The PDK used here is IHP SG13G2 with a modified .lib file: the timing, capacitance and power values were changed, while the .lef, .gds and wire RC files are unchanged. All results below are for the modified .lib, and differ from what the original PDK gives.

File: src/rtl/watch_dog_timer_if.sv
// Watchdog service interface: enable/kick from the supervisor and the reset request back to it.
`default_nettype none

interface watch_dog_timer_if;
  logic wd_en;
  logic rst_o;

  modport master (output wd_en, input rst_o);
  modport slave  (input wd_en, output rst_o);
endinterface

`default_nettype wire

File: src/rtl/watch_dog_timer.sv
// Watchdog timer: raises a level reset request after TIMEOUT consecutive enabled cycles;
// dropping wd_en for one cycle kicks the count back to zero and releases the request.
`default_nettype none

module watch_dog_timer #(
  parameter int TIMEOUT = 100,
  parameter int CNT_W   = (TIMEOUT > 1) ? $clog2(TIMEOUT) : 1
) (
  input  logic               clk,
  input  logic               rst,
  watch_dog_timer_if.slave   wd
);

  typedef enum logic [1:0] {
    IDLE    = 2'd0,
    COUNT   = 2'd1,
    EXPIRED = 2'd2
  } state_t;

  localparam logic [CNT_W-1:0] CNT_LAST = CNT_W'(TIMEOUT - 1);
  localparam logic [CNT_W-1:0] CNT_ONE  = CNT_W'(1);

  state_t           state, state_nxt;
  logic [CNT_W-1:0] cnt, cnt_nxt;
  logic             rst_o_q, rst_o_nxt;

  always_ff @(posedge clk) begin
    if (!rst) begin
      state   <= IDLE;
      cnt     <= '0;
      rst_o_q <= 1'b0;
    end else begin
      state   <= state_nxt;
      cnt     <= cnt_nxt;
      rst_o_q <= rst_o_nxt;
    end
  end

  always_comb begin
    state_nxt = state;
    cnt_nxt   = cnt;
    rst_o_nxt = rst_o_q;
    case (state)
      IDLE: begin
        rst_o_nxt = 1'b0;
        if (wd.wd_en) begin
          // A one-cycle timeout expires on the very first enabled edge.
          if (TIMEOUT == 1) begin
            state_nxt = EXPIRED;
            rst_o_nxt = 1'b1;
          end else begin
            state_nxt = COUNT;
            cnt_nxt   = CNT_ONE;
          end
        end
      end
      COUNT: begin
        if (!wd.wd_en) begin
          state_nxt = IDLE;
          cnt_nxt   = '0;
          rst_o_nxt = 1'b0;
        end else if (cnt == CNT_LAST) begin
          state_nxt = EXPIRED;
          rst_o_nxt = 1'b1;
        end else begin
          cnt_nxt = cnt + CNT_ONE;
        end
      end
      EXPIRED: begin
        if (!wd.wd_en) begin
          state_nxt = IDLE;
          cnt_nxt   = '0;
          rst_o_nxt = 1'b0;
        end else begin
          rst_o_nxt = 1'b1;
        end
      end
      default: begin
        state_nxt = IDLE;
        cnt_nxt   = '0;
        rst_o_nxt = 1'b0;
      end
    endcase
  end

  assign wd.rst_o = rst_o_q;

endmodule

`default_nettype wire

File: src/flat_wrapper.sv
// flat-port wrapper written by rule: the top's interface ports become plain ports
module watch_dog_timer_flat 
#(
  parameter int TIMEOUT = 100,
  parameter int CNT_W   = (TIMEOUT > 1) ? $clog2(TIMEOUT) : 1
)
  (clk, rst, wd_wd_en, wd_rst_o);
  watch_dog_timer_if wd_i ();
  input  logic clk;
  input  logic rst;
  input wire logic [$bits(wd_i.wd_en)-1:0] wd_wd_en;
  output wire logic [$bits(wd_i.rst_o)-1:0] wd_rst_o;
  assign wd_i.wd_en = wd_wd_en;
  assign wd_rst_o = wd_i.rst_o;
  watch_dog_timer #(.TIMEOUT(TIMEOUT), .CNT_W(CNT_W)) u_core (.clk(clk), .rst(rst), .wd(wd_i));
endmodule
File: config.mk
export PLATFORM = ihp-sg13g2
export DESIGN_NAME = watch_dog_timer_flat
export DESIGN_NICKNAME = d
export VERILOG_FILES = /design/src/rtl/watch_dog_timer_if.sv /design/src/rtl/watch_dog_timer.sv /design/src/flat_wrapper.sv
export SDC_FILE = /design/constraint.sdc
export NUM_CORES = 1
export LEC_CHECK = 0
export ABC_AREA = 1
export ABC_CLOCK_PERIOD_IN_PS = 1000
export BUFFER_PORTS_ARGS = -buffer_cell sg13g2_buf_2
export CAP_MARGIN = 10
export CELL_PAD_IN_SITES_DETAIL_PLACEMENT = 0
export CELL_PAD_IN_SITES_GLOBAL_PLACEMENT = 1
export CORE_AREA = 25 25 88 91
export CTS_CLUSTER_SIZE = 8
export DETAILED_ROUTE_END_ITERATION = 6
export DIE_AREA = 0 0 113 116
export HOLD_SLACK_MARGIN = 0.06
export LIB_FILES = /design/modified/sg13g2_stdcell_typ_1p20V_25C.lib
export PLACE_DENSITY = 0.57
export SETUP_SLACK_MARGIN = 0.05
export SYNTH_ARGS = -nofsm -noshare
export SYNTH_HDL_FRONTEND = slang
export SYNTH_SLANG_ARGS = --single-unit
File: constraint.sdc
create_clock -name clk -period 1 [get_ports clk]
set_input_delay 0.1 -clock clk [delete_from_list [all_inputs] [get_ports clk]]
set_output_delay 0.1 -clock clk [all_outputs]
set_load 0.02 [all_outputs]
File: ihp-sg13g2_excerpts/config.mk
# Excerpt of ihp-sg13g2/config.mk
# The design's config.mk overrides what is set with ?=.
export DONT_USE_CELLS += \
sg13g2_lgcp_1 \
sg13g2_sighold \
sg13g2_slgcp_1 \
sg13g2_dfrbp_2
export MIN_ROUTING_LAYER    ?= Metal2
export MAX_ROUTING_LAYER    ?= Metal5
File: ihp-sg13g2_excerpts/tech.lef
# Excerpt of ihp-sg13g2/lef/sg13g2_tech.lef
LAYER Metal1
  TYPE ROUTING ;
  DIRECTION HORIZONTAL ;
  PITCH 0.42 ;
  WIDTH 0.16 ;
END Metal1
LAYER Metal2
  TYPE ROUTING ;
  DIRECTION VERTICAL ;
  PITCH 0.48 ;
  WIDTH 0.20 ;
END Metal2
LAYER Metal3
  TYPE ROUTING ;
  DIRECTION HORIZONTAL ;
  PITCH 0.42 ;
  WIDTH 0.20 ;
END Metal3
LAYER Metal4
  TYPE ROUTING ;
  DIRECTION VERTICAL ;
  PITCH 0.48 ;
  WIDTH 0.20 ;
END Metal4
LAYER Metal5
  TYPE ROUTING ;
  DIRECTION HORIZONTAL ;
  PITCH 0.42 ;
  WIDTH 0.20 ;
END Metal5
# Excerpt of ihp-sg13g2/lef/sg13g2_stdcell.lef
SITE CoreSite
  CLASS CORE ;
  SIZE 0.48 BY 3.78 ;
END CoreSite
File: ihp-sg13g2_excerpts/setRC.tcl
# Excerpt of ihp-sg13g2/setRC.tcl
# kohm/um and pF/um, for estimates until the routed wires are extracted.
set_layer_rc -layer Metal2 -resistance 2.53519E-03 -capacitance 1.69121E-04
set_layer_rc -layer Metal3 -resistance 1.54329E-03 -capacitance 1.82832E-04
set_layer_rc -layer Metal4 -resistance 6.31424E-04 -capacitance 1.66454E-04
set_layer_rc -layer Metal5 -resistance 6.84051E-04 -capacitance 8.57431E-05
set_wire_rc -signal -resistance 2.07259E-03 -capacitance 1.73072E-04
set_wire_rc -clock -resistance 2.48603E-03 -capacitance 1.44812E-04
File: ihp-sg13g2_excerpts/modified/cells.lib
/* Modified .lib (not the original IHP SG13G2 values) */
/* An excerpt, not the whole library; the values are the modified ones that the flow read. It holds,
   for a selection of cell families, the type with the most total area after synthesis of run 1.
   Some cells of the worst setup path after layout of run 1 are included. Some of that path's arcs
   have their delay table, with only the index points near the path's slews and loads. Of an arc's
   conditions, only those that set its delay on the path are kept. Further tables are examples, with
   their first few index points only. Everything else is left out. */
/* /design/modified/sg13g2_stdcell_typ_1p20V_25C.lib (modified) */
library (sg13g2_stdcell_typ_1p20V_25C) {
  delay_model : table_lookup;
  capacitive_load_unit (1,pf);
  leakage_power_unit : "1pW";
  time_unit : "1ns";
  voltage_unit : "1V";
  nom_voltage : 1.2;
  power_lut_template (POWER_7x7ds1) {
    variable_1 : input_transition_time;
    variable_2 : total_output_net_capacitance;
  }
  lu_table_template (TIMING_DELAY_7x7ds1) {
    variable_1 : input_net_transition;
    variable_2 : total_output_net_capacitance;
  }
  power_lut_template (passive_POWER_7x1ds1) {
    variable_1 : input_transition_time;
  }
  cell (sg13g2_a21oi_1) {
    area : 9.072;
    cell_leakage_power : 167.136;
    pin (Y) {
      direction : "output";
      function : "!((A1*A2)+B1)";
      timing () {
        related_pin : "B1";
        timing_sense : negative_unate;
        timing_type : combinational;
        when : "(A1 * !A2)";
        cell_rise (TIMING_DELAY_7x7ds1) {
          index_1 ("0.0186, 0.0966, 0.174");
          index_2 ("0.001, 0.0234");
          values ( \
            "0.0345164, 0.138748", \
            "0.0557499, 0.166233", \
            "0.068689, 0.192444" \
          );
        }
      }
      internal_power () {
        related_pin : "B1";
        rise_power (POWER_7x7ds1) {
          index_1 ("0.0186, 0.0966, 0.174");
          index_2 ("0.001, 0.0234");
          values ( \
            "0.00374813, 0.00449596", \
            "0.00364878, 0.00408002", \
            "0.00390616, 0.00395208" \
          );
        }
      }
    }
    pin (A1) {
      direction : "input";
      capacitance : 0.00328517;
      rise_capacitance : 0.00325465;
      fall_capacitance : 0.00331569;
    }
    pin (A2) {
      direction : "input";
      capacitance : 0.00332394;
      rise_capacitance : 0.00337444;
      fall_capacitance : 0.00327344;
    }
    pin (B1) {
      direction : "input";
      capacitance : 0.00313734;
      rise_capacitance : 0.00321419;
      fall_capacitance : 0.00306049;
    }
  }
  cell (sg13g2_dfrbpq_1) {
    area : 48.9888;
    cell_leakage_power : 495.201;
    pin (Q) {
      direction : "output";
      function : "IQ";
      timing () {
        related_pin : "CLK";
        timing_sense : non_unate;
        timing_type : rising_edge;
        cell_rise (TIMING_DELAY_7x7ds1) {
          index_1 ("0.0186, 0.0966");
          index_2 ("0.001, 0.0234");
          values ( \
            "0.129739, 0.183891", \
            "0.160923, 0.215553" \
          );
        }
      }
    }
    pin (CLK) {
      direction : "input";
      capacitance : 0.00351749;
      rise_capacitance : 0.00377107;
      fall_capacitance : 0.00322165;
      internal_power () {
        rise_power (passive_POWER_7x1ds1) {
          index_1 ("0.0186, 0.0966, 0.174");
          values ( \
            "0.0181168, 0.0174832, 0.0175265" \
          );
        }
      }
    }
    pin (D) {
      direction : "input";
      capacitance : 0.00180292;
      rise_capacitance : 0.0017901;
      fall_capacitance : 0.00181574;
    }
    pin (RESET_B) {
      direction : "input";
      capacitance : 0.00646006;
      rise_capacitance : 0.00647267;
      fall_capacitance : 0.00644954;
    }
    ff (IQ,IQN) {
      clear : "RESET_B'";
      clocked_on : "CLK";
      next_state : "D";
    }
  }
  cell (sg13g2_inv_1) {
    area : 5.4432;
    cell_leakage_power : 67.4134;
    pin (Y) {
      direction : "output";
      function : "!(A)";
    }
    pin (A) {
      direction : "input";
      capacitance : 0.00381371;
      rise_capacitance : 0.00388254;
      fall_capacitance : 0.00374489;
    }
  }
  cell (sg13g2_inv_2) {
    area : 7.2576;
    pin (Y) {
      direction : "output";
      function : "!(A)";
      timing () {
        related_pin : "A";
        timing_sense : negative_unate;
        timing_type : combinational;
        cell_fall (TIMING_DELAY_7x7ds1) {
          index_1 ("0.0186, 0.0966");
          index_2 ("0.001, 0.0468");
          values ( \
            "0.0148804, 0.0616335", \
            "0.0294276, 0.100834" \
          );
        }
      }
    }
    pin (A) {
      direction : "input";
      capacitance : 0.00754759;
      rise_capacitance : 0.00768261;
      fall_capacitance : 0.00741256;
    }
  }
  cell (sg13g2_nand2_1) {
    area : 7.2576;
    cell_leakage_power : 83.683;
    pin (Y) {
      direction : "output";
      function : "!(A*B)";
    }
    pin (A) {
      direction : "input";
      capacitance : 0.00334768;
      rise_capacitance : 0.00339606;
      fall_capacitance : 0.0032993;
    }
    pin (B) {
      direction : "input";
      capacitance : 0.00345462;
      rise_capacitance : 0.00359139;
      fall_capacitance : 0.00331783;
    }
  }
  cell (sg13g2_nand3_1) {
    area : 9.072;
    pin (Y) {
      direction : "output";
      function : "!(A*B*C)";
      timing () {
        related_pin : "A";
        timing_sense : negative_unate;
        timing_type : combinational;
        cell_fall (TIMING_DELAY_7x7ds1) {
          index_1 ("0.0966, 0.174, 0.3294");
          index_2 ("0.001, 0.0234");
          values ( \
            "0.070809, 0.221423", \
            "0.0873459, 0.257376", \
            "0.110309, 0.317431" \
          );
        }
      }
    }
    pin (A) {
      direction : "input";
      capacitance : 0.00334053;
      rise_capacitance : 0.00338226;
      fall_capacitance : 0.00329881;
    }
    pin (B) {
      direction : "input";
      capacitance : 0.00349101;
      rise_capacitance : 0.0036133;
      fall_capacitance : 0.00336872;
    }
    pin (C) {
      direction : "input";
      capacitance : 0.00345584;
      rise_capacitance : 0.00359629;
      fall_capacitance : 0.00331538;
    }
  }
  cell (sg13g2_nor2_1) {
    area : 7.2576;
    cell_leakage_power : 123.556;
    pin (Y) {
      direction : "output";
      function : "!(A+B)";
      timing () {
        related_pin : "B";
        timing_sense : negative_unate;
        timing_type : combinational;
        cell_fall (TIMING_DELAY_7x7ds1) {
          index_1 ("0.0186, 0.0966, 0.174");
          index_2 ("0.001, 0.0234");
          values ( \
            "0.0190867, 0.0641543", \
            "0.037581, 0.104209", \
            "0.0474529, 0.134117" \
          );
        }
      }
      internal_power () {
        related_pin : "B";
        rise_power (POWER_7x7ds1) {
          index_1 ("0.0186, 0.0966, 0.174");
          index_2 ("0.001, 0.0234");
          values ( \
            "0.00315613, 0.00374646", \
            "0.00303827, 0.00338857", \
            "0.00325599, 0.00335732" \
          );
        }
      }
    }
    pin (A) {
      direction : "input";
      capacitance : 0.00349678;
      rise_capacitance : 0.00346401;
      fall_capacitance : 0.00352956;
    }
    pin (B) {
      direction : "input";
      capacitance : 0.00335692;
      rise_capacitance : 0.00344169;
      fall_capacitance : 0.00327214;
    }
  }
  cell (sg13g2_o21ai_1) {
    area : 9.072;
    cell_leakage_power : 168.431;
    pin (Y) {
      direction : "output";
      function : "!((A1+A2)*B1)";
      timing () {
        related_pin : "A1";
        timing_sense : negative_unate;
        timing_type : combinational;
        cell_rise (TIMING_DELAY_7x7ds1) {
          index_1 ("0.0186, 0.0966");
          index_2 ("0.001, 0.0234");
          values ( \
            "0.0568153, 0.190083", \
            "0.0810461, 0.217627" \
          );
        }
      }
    }
    pin (A1) {
      direction : "input";
      capacitance : 0.00465274;
      rise_capacitance : 0.00478057;
      fall_capacitance : 0.00452491;
    }
    pin (A2) {
      direction : "input";
      capacitance : 0.00461003;
      rise_capacitance : 0.00486801;
      fall_capacitance : 0.00435205;
    }
    pin (B1) {
      direction : "input";
      capacitance : 0.00442929;
      rise_capacitance : 0.00455348;
      fall_capacitance : 0.0043051;
    }
  }
  cell (sg13g2_tiehi) {
    area : 7.2576;
    cell_leakage_power : 45.8722;
    pin (L_HI) {
      direction : "output";
      function : "1";
    }
  }
}
# results with the modified .lib
Word-level counts from Yosys, hierarchy flattened
Cells that the tools add are included.
{"block": "totals", "register_bits": 10, "inputBits": 3, "output_inout_bits": 1, "elab_cells": 28}
{"block": "classes", "n_addsub": 1, "n_eq_ne": 7, "n_mux": 14, "reduce_logical": 3}
{"op": "7-bit two-way mux", "n": 4}
{"op": "7-bit case mux with 3 select lines", "n": 1}
{"op": "2-bit two-way mux", "n": 4}
{"op": "7-bit by 1-bit adder with 7-bit output (second input constant)", "n": 1}
{"op": "7-bit equality test (second input constant)", "n": 1}
{"op": "2-bit case mux with 3 select lines", "n": 1}
{"op": "3-bit AND reduction", "n": 2}
{"op": "2-bit inequality test (second input constant)", "n": 2}
{"op": "1-bit two-way mux", "n": 3}
{"op": "3-bit by 2-bit inequality test with 1-bit output (second input constant)", "n": 1}
{"op": "3-bit inequality test (second input constant)", "n": 1}
{"op": "2-bit by 1-bit equality test with 1-bit output (second input constant)", "n": 1}
{"op": "2-bit equality test (second input constant)", "n": 1}
{"op": "2-bit zero test", "n": 1}
{"op": "1-bit case mux with 2 select lines", "n": 1}

Depth between registers and ports, before layout
Gate-level depths: netlist of run 1.
{"block": "logic_depth", "ltp_word": 4, "ltp_mapped": 8, "depth_no_buf": 8}

Least setup slack after synthesis of run 1
No wires, ideal clock.
{"block": "synth_path", "kind": "reg-to-reg", "start": "register u_core.state[0]", "end": "register u_core.cnt[0]", "setup_time_ns": 0.100, "t_arrival_ns": 0.661, "required_time_ns": 0.900, "path_slack_ns": 0.239, "path_stages_with_launch": 8, "path_buffers": 0, "period_less_slack_ns": 0.761, "path_cell_list": "dfrbpq_1 > inv_2 > nor3_2 > nand3_1 > nand2_2 > nor2_1 > a21oi_1 > nor2_1"}
{"block": "synth_between", "elab_chain_cells": 3, "elab_cells_between_ends": 8, "classes_between": "eq/ne (5); mux (1); reduce/logical (2)"}
{"element": "from (decl)", "line_no": "watch_dog_timer.sv:23", "text": "state_t state, state_nxt;"}
{"element": "from (signal assigned)", "line_no": "watch_dog_timer.sv:33", "text": "state <= state_nxt;"}
{"element": "2-bit by 1-bit equality test with 1-bit output, or another cell as far along", "line_no": "watch_dog_timer.sv:43", "text": "case (state)"}
{"element": "3-bit inequality test (no source line) / 2-bit inequality test (equally long branches)"}
{"element": "3-bit AND reduction (no source line)"}
{"element": "to (signal assigned)", "line_no": "watch_dog_timer.sv:34", "text": "cnt <= cnt_nxt;"}
{"element": "to (decl)", "line_no": "watch_dog_timer.sv:24", "text": "logic [CNT_W-1:0] cnt, cnt_nxt;"}
Parallel ways exist; a longest one is shown, timed or not.
A chain may end at the register's enable or synchronous reset.

Worst setup path in the final report of run 1
Same ends and word-level chain as after synthesis.

The excerpt's cells in the synthesized netlist of run 1
{"cell_type": "dfrbpq_1", "n": 10, "area_um2": 489.9}
{"cell_type": "a21oi_1", "n": 14, "area_um2": 127.0}
{"cell_type": "nor2_1", "n": 15, "area_um2": 108.9}
{"cell_type": "inv_1", "n": 12, "area_um2": 65.3}
{"cell_type": "nand2_1", "n": 4, "area_um2": 29.0}
{"cell_type": "nand3_1", "n": 3, "area_um2": 27.2}
{"cell_type": "inv_2", "n": 2, "area_um2": 14.5}
{"cell_type": "o21ai_1", "n": 1, "area_um2": 9.1}
{"cell_type": "tiehi", "n": 1, "area_um2": 7.3}
{"cell_type": "other types (9)", "n": 18, "area_um2": 190.4}
{"cell_type": "total", "n": 80, "area_um2": 1068.6}

Slew, load and delay along the final worst setup path of run 1
Extracted parasitics: loads include the wires, and delays are computed at the effective capacitance, not at the whole load.
{"block": "layout_path_start", "kind": "reg-to-reg", "launch_clk_at_ns": 0.1888}
{"cell_type": "dfrbpq_1", "pins": "CLK -> Q", "edges": "rise -> rise", "wire_delay_in_ns": 0.0000, "input_slew_ns": 0.0754, "output_load_pF": 0.0208, "arc_delay_ns": 0.2006, "t_out_ns": 0.3894}
{"cell_type": "inv_2", "pins": "A -> Y", "edges": "rise -> fall", "wire_delay_in_ns": 0.0001, "input_slew_ns": 0.0762, "output_load_pF": 0.0074, "arc_delay_ns": 0.0347, "t_out_ns": 0.4243}
{"cell_type": "nor3_2", "pins": "B -> Y", "edges": "fall -> rise", "wire_delay_in_ns": 0.0000, "input_slew_ns": 0.0229, "output_load_pF": 0.0372, "arc_delay_ns": 0.1981, "t_out_ns": 0.6225}
{"cell_type": "nand3_1", "pins": "A -> Y", "edges": "rise -> fall", "wire_delay_in_ns": 0.0005, "input_slew_ns": 0.2250, "output_load_pF": 0.0077, "arc_delay_ns": 0.1491, "t_out_ns": 0.7722}
{"cell_type": "nand2_2", "pins": "A -> Y", "edges": "fall -> rise", "wire_delay_in_ns": 0.0001, "input_slew_ns": 0.1169, "output_load_pF": 0.0195, "arc_delay_ns": 0.0818, "t_out_ns": 0.8541}
{"cell_type": "nor2_1", "pins": "B -> Y", "edges": "rise -> fall", "wire_delay_in_ns": 0.0002, "input_slew_ns": 0.0659, "output_load_pF": 0.0040, "arc_delay_ns": 0.0380, "t_out_ns": 0.8923}
{"cell_type": "a21oi_1", "pins": "B1 -> Y", "edges": "fall -> rise", "wire_delay_in_ns": 0.0000, "input_slew_ns": 0.0253, "output_load_pF": 0.0046, "arc_delay_ns": 0.0533, "t_out_ns": 0.9457}
{"cell_type": "nor2_1", "pins": "B -> Y", "edges": "rise -> fall", "wire_delay_in_ns": 0.0000, "input_slew_ns": 0.0531, "output_load_pF": 0.0031, "arc_delay_ns": 0.0323, "t_out_ns": 0.9780}
{"block": "layout_path_end", "t_arrival_ns": 0.9780, "required_time_ns": 1.1041, "path_slack_ns": 0.1260}

# results with the modified .lib
==> impl_metrics.ini, run 1 <==
[worst_setup_path]
critPathLaunchType = flop
crit_path_end_kind = flop
cp.arrival_ns = 0.98
required_ns = 1.10
crit_type = reg2reg
rrSetupSlack_ns = 0.13
reg2reg_depth = 7
cp_max_fo = 6
r2r_end = u_core.cnt[0]
reg2reg_from = u_core.state[0]

[layout]
syn_to_final_growth_pct = 12.6
final_layout_size_suffix_gt1_share_pct = 16.7
n_antenna_cell = 0
postLayoutCoreUtil_pct = 30.0
nets = 101

[synthesis]
ys_types = 18
synthTopCellsByCount = 15 x nor2_1, 14 x a21oi_1, 12 x inv_1
seq_area_frac_synth_pct = 45.8
yosysWarnings = 1
synth_ff_type = dfrbpq_1
synthesis.area_um2 = 1070
synthTopCellsByArea = dfrbpq_1 46%, a21oi_1 12%, nor2_1 10%
synth_largest_area_cell = dfrbpq_1
synth_top_area_share_pct = 45.8
synthCells = 80
synth_most_common_cell = nor2_1
synth_area_per_cell_um2 = 13.4
ys_ff_latch = 10

[die]
die_area_um2 = 13100
die_h_um = 116
dieWidth_um = 113
initial_core_util_pct = 26.7
num_io_pins = 4
nWellTaps = 0
coreArea_um2 = 4010
num_rows = 17

[place]
portBuffers = 3
gp_congestion = 0.453
hpwl_um = 1360

[cts]
clockBufferDepth = 2
cts_tree = built
cts.htree.levels = 1
cts_root_buffer = buf_2
clkSlewWorstSetupHoldPaths_ns = 0.08
numCtsBuffers = 3
cts.sinks = 10
clk_latency_ns = 0.19

[route]
ant_nets = 0
wirelength_um = 1680
dr.pass1.iters = 3
wl_metal2_um = 932
drc = 0
drt_iter0_markers = 16
detail_route.wl_per_cell_um = 17.5
via_count = 492
wl_metal3_um = 743
vias_per_cell = 5.13
wl_metal4_um = 0

[sta]
period_needed_ns = 0.874
finalMaxSlewViolations = 0
clock.fmax_mhz = 1140
setup_viol = 0
rsz0062_at_grt = no
slew_headroom_pct = 91.0
hold_viol = 0
clock_skew_ns = 0.00151
fin_crit_sh_pct = 87.4
tightest_slew_ns = 0.225
fin_setup_tns_ns = 0
drv_fanout = 0

[grt]
grt_overflow = 0
antenna_found_initial = 0
grt_pass1_wl_um = 2690
track_usage_pct = 1.89
grt_max_degree = 9
grt_pass1_vias = 498

[worst_hold_path]
hp-class = in2reg
min_path_cells = 2
min_from = rst
holdPathEnd = u_core.cnt[6]

[power]
power_density_nw_per_um2 = 946
p_leak_nw = 143
peakVddDrop_v = 0.00292

[flow_run]
cap_viol_max_count = 0

[outcome]
status = complete, no violations
==> worst max-delay path by stage <==
stage	from	to	slack, ns	cells past startpoint
2_1_floorplan	u_core.state[0]	u_core.cnt[0]	0.24	7
3_3_place_gp	u_core.state[0]	u_core.cnt[0]	0.12	7
3_5_place_dp	u_core.state[0]	u_core.cnt[0]	0.14	7
4_1_cts	u_core.state[0]	u_core.cnt[0]	0.12	7
5_1_grt	u_core.cnt[1]	u_core.cnt[5]	0.07	7
6_report	u_core.state[0]	u_core.cnt[0]	0.13	7
==> metal layers <==
metal / track usage, % / part of all wire, % / vias to the layer above
Metal5: 0 / 0 / -
Metal4: 0 / 0 / 0
Metal3: 3.14 / 44 / 0
Metal2: 4.54 / 56 / 207
Metal1: - / - / 285
==> repair_timing <==
| action | CTS | global route |
|---|---|---|
| setup buffers | 0 | 0 |
| hold buffers | 0 | 0 |
| setup endpoints to repair | 0 | 1 |
| gates resized for setup | 0 | 1 |
==> critical path, cell delays in order, from the launching register on <==
cell,delay (ns)
dfrbpq_1,0.20
inv_2,0.03
nor3_2,0.20
nand3_1,0.15
nand2_2,0.08
nor2_1,0.04
a21oi_1,0.05
nor2_1,0.03
==> layout make-up <==
class / count / area [um^2]
multi-input combinational: 54 / 488
fill: 291 / 2810
inverter: 15 / 90.7
sequential: 10 / 490
timing repair buffer: 4 / 34.5
tie: 10 / 72.6
clock buffer: 3 / 27.2
==> sequential cells by signal (all words and copies together), names as in the netlist <==
signal / cells
u_core.cnt: 7
u_core.wd.rst_o: 1
u_core.state: 2
==> metrics by stage <==
stage / hold WS [ns] / worst slack, ns / instance area [um^2] / instances / total power, W
detailed placement: 0.249 / 0.141 / 1170 / 93 / 0.000966
global placement: 0.237 / 0.120 / 1170 / 93 / 0.000968
CTS: 0.0750 / 0.124 / 1200 / 96 / 0.00114
global route: 0.0712 / 0.0698 / 1200 / 96 / 0.00117
finish: 0.0830 / 0.126 / 1200 / 96 / 0.00114
floorplan: 0.176 / 0.239 / 1130 / 89 / 0.000951
==> where the power goes <==
| part | internal, W | switching (W) |
|---|---|---|
| Combinational | 0.0000221 | 0.0000329 |
| Clock | 0.0000973 | 0.0000938 |
| Sequential | 0.000888 | 0.00000385 |
==> placed cells by master, fill, tap and decap left out <==
cell type / n
nor2_1: 15
a21oi_1: 14
inv_1: 12
dfrbpq_1: 10
tiehi: 10
buf_2: 6
nor2b_1: 5
nand2_1: 4
nor3_1: 3
nand3_1: 3
nand2_2: 2
inv_2: 2
nor3_2: 2
a22oi_1: 2
nor2_2: 1
nor2b_2: 1
inv_4: 1
a21oi_2: 1
o21ai_1: 1
buf_1: 1
==> cell families (layout without fill, tap and decap cells) <==
logic type / after synthesis / count (layout) / synth area share [%]
simple gates: 36 / 36 / 28.9
compound gates: 18 / 18 / 16.1
buf+inv: 15 / 22 / 8.49
flops: 10 / 10 / 45.8
other cells: 1 / 10 / 0.679
No activity file was read; power rests on OpenSTA's default activity.
==> run 2: changes to the inputs <==
--- a/config.mk
+++ b/config.mk
@@ -5,7 +5,6 @@
 export SDC_FILE = /design/constraint.sdc
 export NUM_CORES = 1
 export LEC_CHECK = 0
-export ABC_AREA = 1
 export ABC_CLOCK_PERIOD_IN_PS = 1000
 export BUFFER_PORTS_ARGS = -buffer_cell sg13g2_buf_2
 export CAP_MARGIN = 10
@@ -17,7 +16,7 @@
 export DIE_AREA = 0 0 113 116
 export HOLD_SLACK_MARGIN = 0.06
 export LIB_FILES = /design/modified/sg13g2_stdcell_typ_1p20V_25C.lib
-export PLACE_DENSITY = 0.57
+export PLACE_DENSITY = 0.55
 export SETUP_SLACK_MARGIN = 0.05
 export SYNTH_ARGS = -nofsm -noshare
 export SYNTH_HDL_FRONTEND = slang
# results with the modified .lib
==> impl_metrics.ini, run 2 <==
[synthesis]
synth_most_common_cell = dfrbpq_1
seq_area_frac_synth_pct = 45.5
synth_top_area_share_pct = 45.5
ys_ff_latch = 10
synth_ff_type = dfrbpq_1
synth_area_per_cell_um2 = 16.8
synth_largest_area_cell = dfrbpq_1
yosysWarnings = 1
synthCells = 64
synthTopCellsByCount = 10 x dfrbpq_1, 7 x o21ai_1, 6 x a21oi_1
synthTopCellsByArea = dfrbpq_1 46%, o21ai_1 5.9%, a21oi_1 5.1%
ys_types = 23
synthesis.area_um2 = 1080

[sta]
finalMaxSlewViolations = 0
tightest_slew_ns = 0.277
clock_skew_ns = 0.00354
slew_headroom_pct = 88.9
clock.fmax_mhz = 1070
rsz0062_at_grt = yes
setup_viol = 0
fin_setup_tns_ns = 0
hold_viol = 0
drv_fanout = 0
fin_ws_ns = 0.0679
hold_ws_ns = 0.101
period_needed_ns = 0.932
fin_crit_sh_pct = 93.2

[flow_run]
cap_viol_max_count = 0

[layout]
final_layout_size_suffix_gt1_share_pct = 22.5
syn_to_final_growth_pct = 17.5
fin_cells = 89
layout_common_cells = 10 x tiehi, 9 x buf_1, 8 x buf_2
n_antenna_cell = 0
nets = 94
largest_reg_flops = 7
multi_input_area_um2 = 537
register_area_um2 = 495
nFillCells = 286
largest-register = u_core.cnt
final_common_cell = tiehi

[route]
wirelength_um = 1740
drc = 0
vias_per_cell = 5.30
wl_metal2_um = 981
via_count = 472
ant_nets = 0
wl_metal3_um = 744
drt_iter0_markers = 36
dr.pass1.iters = 2
wl_metal4_um = 10
detail_route.wl_per_cell_um = 19.5

[cts]
cts_tree = built
cts.htree.levels = 1
postCtsHoldBufs = 0
clkSlewWorstSetupHoldPaths_ns = 0.08
cts.sinks = 10
clockBufferDepth = 2
cts_root_buffer = buf_2
clk_latency_ns = 0.19
numCtsBuffers = 3

[die]
num_rows = 17
nWellTaps = 0
coreArea_um2 = 4010
die_area_um2 = 13100
die_h_um = 116
initial_core_util_pct = 26.8
dieWidth_um = 113
num_io_pins = 4

[worst_setup_path]
cp.arrival_ns = 1.04
crit_type = reg2reg
crit_path_end_kind = flop
critPathLaunchType = flop
cp_max_fo = 4
required_ns = 1.10
reg2reg_depth = 4

[power]
p_leak_nw = 141
peakVddDrop_v = 0.00335
p_seq_share_pct = 77.3
total_power_w = 0.00116
internal_power_w = 0.00103
power_density_nw_per_um2 = 915
clkPwrFrac_pct = 16.6
combPwrFrac_pct = 6.1
swShare_pct = 11.3
switching_power_w = 0.000131

[place]
portBuffers = 3
hpwl_um = 1270
dp_cells = 81
dp_slack_ns = 0.0602
gp_congestion = 0.458

[grt]
grt_max_degree = 7
grt_pass1_vias = 473
grt_overflow = 0
grt_pass1_wl_um = 2790
track_usage_pct = 2.01
antenna_found_initial = 0

[outcome]
status = complete, no violations

[worst_hold_path]
hp-class = in2reg
min_path_cells = 3
-- run 2: cell count changes in the layout (fill, tap and decap cells not counted), moves of 3 or more --
cell | before | now
buf_1 | 1 | 9
nor2_1 | 15 | 2
inv_1 | 12 | 4
a21oi_1 | 14 | 4
dfrbpq_2 | 0 | 3
o21ai_1 | 1 | 7
nand3_1 | 3 | 0
dfrbpq_1 | 10 | 7
nor2b_1 | 5 | 2
nand2b_1 | 0 | 3
-- run 2: critical path: stages, from the launching register on --
cell      delay [ns]
dfrbpq_2        0.18
and2_2          0.16
and4_2          0.30
a21oi_2         0.06
mux2_1          0.14
-- run 2: kinds of logic after synthesis --
group / after synthesis / synth area share [%]
compound gates: 15 / 13.3
buf+inv: 5 / 6.24
xor+xnor: 3 / 4.05
simple gates: 27 / 25.0
other cells: 1 / 0.675
mux: 3 / 5.23
flops: 10 / 45.5
-- run 2: per-stage QoR --
step	utilization, %	instance area [um^2]
global route	31.5	1260
finish	31.5	1260
global placement	29.1	1170
detailed placement	29.1	1170
CTS	30.0	1200
floorplan	-	1140
-- run 2: power groups by stage --
stage / Clock, W / Sequential [W] / Combinational, W
after floorplan: 0 / 0.000913 / 0.0000539
after global placement: 0 / 0.000912 / 0.0000620
after detailed placement: 0 / 0.000912 / 0.0000616
after CTS: 0.000202 / 0.000890 / 0.0000618
after global routing: 0.000220 / 0.000891 / 0.0000778
final: 0.000192 / 0.000895 / 0.0000709
-- run 2: layout make-up --
type	instances	share of cell area (%)
Clock buffer	3	2.15
Sequential cell	10	39.2
Tie cell	10	5.74
Multi-Input combinational cell	48	42.5
Timing Repair Buffer	14	8.75
Inverter	4	1.72
-- run 2: timing repair --
item,4_1_cts,5_1_grt
setup buffers,1,4
setup endpoints to repair,2,7
pin swaps,1,4
gates resized for setup,0,9
-- run 2: layer usage --
metal	GRT usage, %	up-vias	part of all wire, %
Metal1	-	270	-
Metal3	3.42	2	43
Metal4	0	0	0.58
Metal2	4.75	200	56
Metal5	0	-	0
-- run 2: final timing paths --
check                              startpoint              end  slack [ns]
worst min register to register  u_core.cnt[6]    u_core.cnt[6]        0.28
worst max-delay path            u_core.cnt[0]    u_core.cnt[1]        0.07
worst min-delay path                      rst  u_core.wd.rst_o        0.10
worst max register to register  u_core.cnt[0]    u_core.cnt[1]        0.07
==> run 3: changes to the inputs <==
--- a/config.mk
+++ b/config.mk
@@ -5,7 +5,8 @@
 export SDC_FILE = /design/constraint.sdc
 export NUM_CORES = 1
 export LEC_CHECK = 0
-export ABC_CLOCK_PERIOD_IN_PS = 1000
+export ABC_AREA = 1
+export ABC_CLOCK_PERIOD_IN_PS = 800
 export BUFFER_PORTS_ARGS = -buffer_cell sg13g2_buf_2
 export CAP_MARGIN = 10
 export CELL_PAD_IN_SITES_DETAIL_PLACEMENT = 0
@@ -16,7 +17,7 @@
 export DIE_AREA = 0 0 113 116
 export HOLD_SLACK_MARGIN = 0.06
 export LIB_FILES = /design/modified/sg13g2_stdcell_typ_1p20V_25C.lib
-export PLACE_DENSITY = 0.55
+export PLACE_DENSITY = 0.59
 export SETUP_SLACK_MARGIN = 0.05
 export SYNTH_ARGS = -nofsm -noshare
 export SYNTH_HDL_FRONTEND = slang
==> constraint.sdc (replaced) <==
create_clock -name clk -period 0.8 [get_ports clk]
set_input_delay 0.08 -clock clk [delete_from_list [all_inputs] [get_ports clk]]
set_output_delay 0.08 -clock clk [all_outputs]
set_load 0.02 [all_outputs]
# results with the modified .lib
==> impl_metrics.ini, run 3 (synthesized netlist as in run 1, its figures left out) <==
[outcome]
status = complete, no violations

[cts]
cts_root_buffer = buf_2
cts_tree = built
cts.htree.levels = 1
cts.sinks = 10
numCtsBuffers = 3
clkSlewWorstSetupHoldPaths_ns = 0.08
clk_latency_ns = 0.19
clockBufferDepth = 2

[route]
drc = 0
ant_nets = 0
wirelength_um = 1850
detail_route.wl_per_cell_um = 16.7
vias_per_cell = 4.96
via_count = 551
drt_iter0_markers = 16
dr.pass1.iters = 2

[worst_setup_path]
cp.arrival_ns = 0.90
crit_type = reg2reg
critPathLaunchType = flop
reg2reg_depth = 6
cp-startpoint = u_core.state[1]
crit_family = simple AND/OR/NAND/NOR gates
crit_path_end_kind = flop
cp_max_fo = 5
r2r_end = u_core.cnt[6]
reg2reg_from = u_core.state[1]
required_ns = 0.90
max_stage_delay_ns = 0.18
path_cells = nor3_2 > buf_1 > nand2_1 > nor2_1 > a21oi_1 > nor2b_1
crit_cells = 6
rrSetupSlack_ns = 0.005
worst_path_max_delay_cell = dfrbpq_2
critPathBufInv = 1

[worst_hold_path]
min_from = rst
min_path_cells = 3
hp-class = in2reg
holdPathEnd = u_core.state[0]

[die]
die_h_um = 116
initial_core_util_pct = 26.7
nWellTaps = 0
dieWidth_um = 113
die_area_um2 = 13100
num_rows = 17
coreArea_um2 = 4010
num_io_pins = 4

[sta]
hold_viol = 0
drv_fanout = 0
tightest_slew_ns = 0.192
setup_viol = 0
slew_headroom_pct = 92.4
clock.fmax_mhz = 1260
period_needed_ns = 0.795
fin_crit_sh_pct = 99.3
fin_setup_tns_ns = 0
fin_ws_ns = 0.00528
finalMaxSlewViolations = 0
rsz0062_at_grt = yes
clock_skew_ns = 0.00519

[place]
dp_slack_ns = -0.0239
gp_congestion = 0.453
hpwl_um = 1420
placed_cell_area_um2 = 1250
portBuffers = 3

[power]
power_density_nw_per_um2 = 1050
peakVddDrop_v = 0.00541
p_leak_nw = 137

[grt]
grt_overflow = 0
grt_pass1_wl_um = 3250
grt_pass1_vias = 586
antenna_found_initial = 0
grt_max_degree = 9
track_usage_pct = 2.19

[layout]
largest_reg_flops = 7
n_antenna_cell = 0
nFillCells = 284
final_layout_size_suffix_gt1_share_pct = 28.8
multi_input_area_um2 = 532
layout_common_cells = 14 x nor2_1, 12 x buf_1, 10 x inv_1, 10 x a21oi_1, 10 x tiehi
largest-register = u_core.cnt
syn_to_final_growth_pct = 29.0
nets = 116
design_area_um2 = 1380
final_common_cell = nor2_1
register_area_um2 = 495

[flow_run]
cap_viol_max_count = 0
==> run 3: cell type report <==
class	instances	area share [%]
clock buffers	3	1.97
multi-input cells	54	38.6
inverters	15	6.84
repair buffers	19	11.4
tie cells	10	5.26
flip-flops and latches	10	35.9
==> run 3: how the worst max path moves through the flow <==
| stage | to |
|---|---|
| CTS | u_core.cnt[6] |
| global placement | u_core.cnt[0] |
| floorplan | u_core.cnt[0] |
| detailed placement | u_core.cnt[0] |
| global route | u_core.cnt[4] |
| finish | u_core.cnt[6] |
==> run 3: power breakdown <==
| group | total, W | internal (W) | switching, W |
|---|---|---|---|
| Sequential | 0.00112 | 0.00111 | 0.00000376 |
| Clock | 0.000237 | 0.000121 | 0.000115 |
| Combinational | 0.0000886 | 0.0000415 | 0.0000471 |
==> run 3: per-stage QoR <==
| stage | power, W | utilization [%] | instances | hold WS, ns |
|---|---|---|---|---|
| 2_1_floorplan | 0.00119 | - | 89 | 0.156 |
| 3_3_place_gp | 0.00121 | 31.1 | 104 | 0.248 |
| 3_5_place_dp | 0.00121 | 31.1 | 104 | 0.239 |
| 4_1_cts | 0.00145 | 34.2 | 111 | 0.0623 |
| 5_1_grt | 0.00148 | 34.4 | 111 | 0.0637 |
| 6_report | 0.00144 | 34.4 | 111 | 0.0757 |
==> run 3: worst reg2reg max path: stages (launching register included) <==
cell,delay (ns)
dfrbpq_2,0.18
nor3_2,0.18
buf_1,0.14
nand2_1,0.05
nor2_1,0.05
a21oi_1,0.05
nor2b_1,0.04
==> run 3: repair_timing <==
item                       4_1_cts  5_1_grt
hold endpoints to repair         1        0
cloned                           0        0
setup endpoints to repair       10       10
pin swaps                        6        6
gates resized for setup         13        4
hold buffers                     1        0
setup buffers                    3        0
==> run 3: routing by layer <==
metal | vias up | track usage [%] | routed length, um
Metal2 | 235 | 5.45 | 1100
Metal5 | - | 0 | 0
Metal1 | 314 | - | -
Metal4 | 0 | 0 | 11
Metal3 | 2 | 3.50 | 738
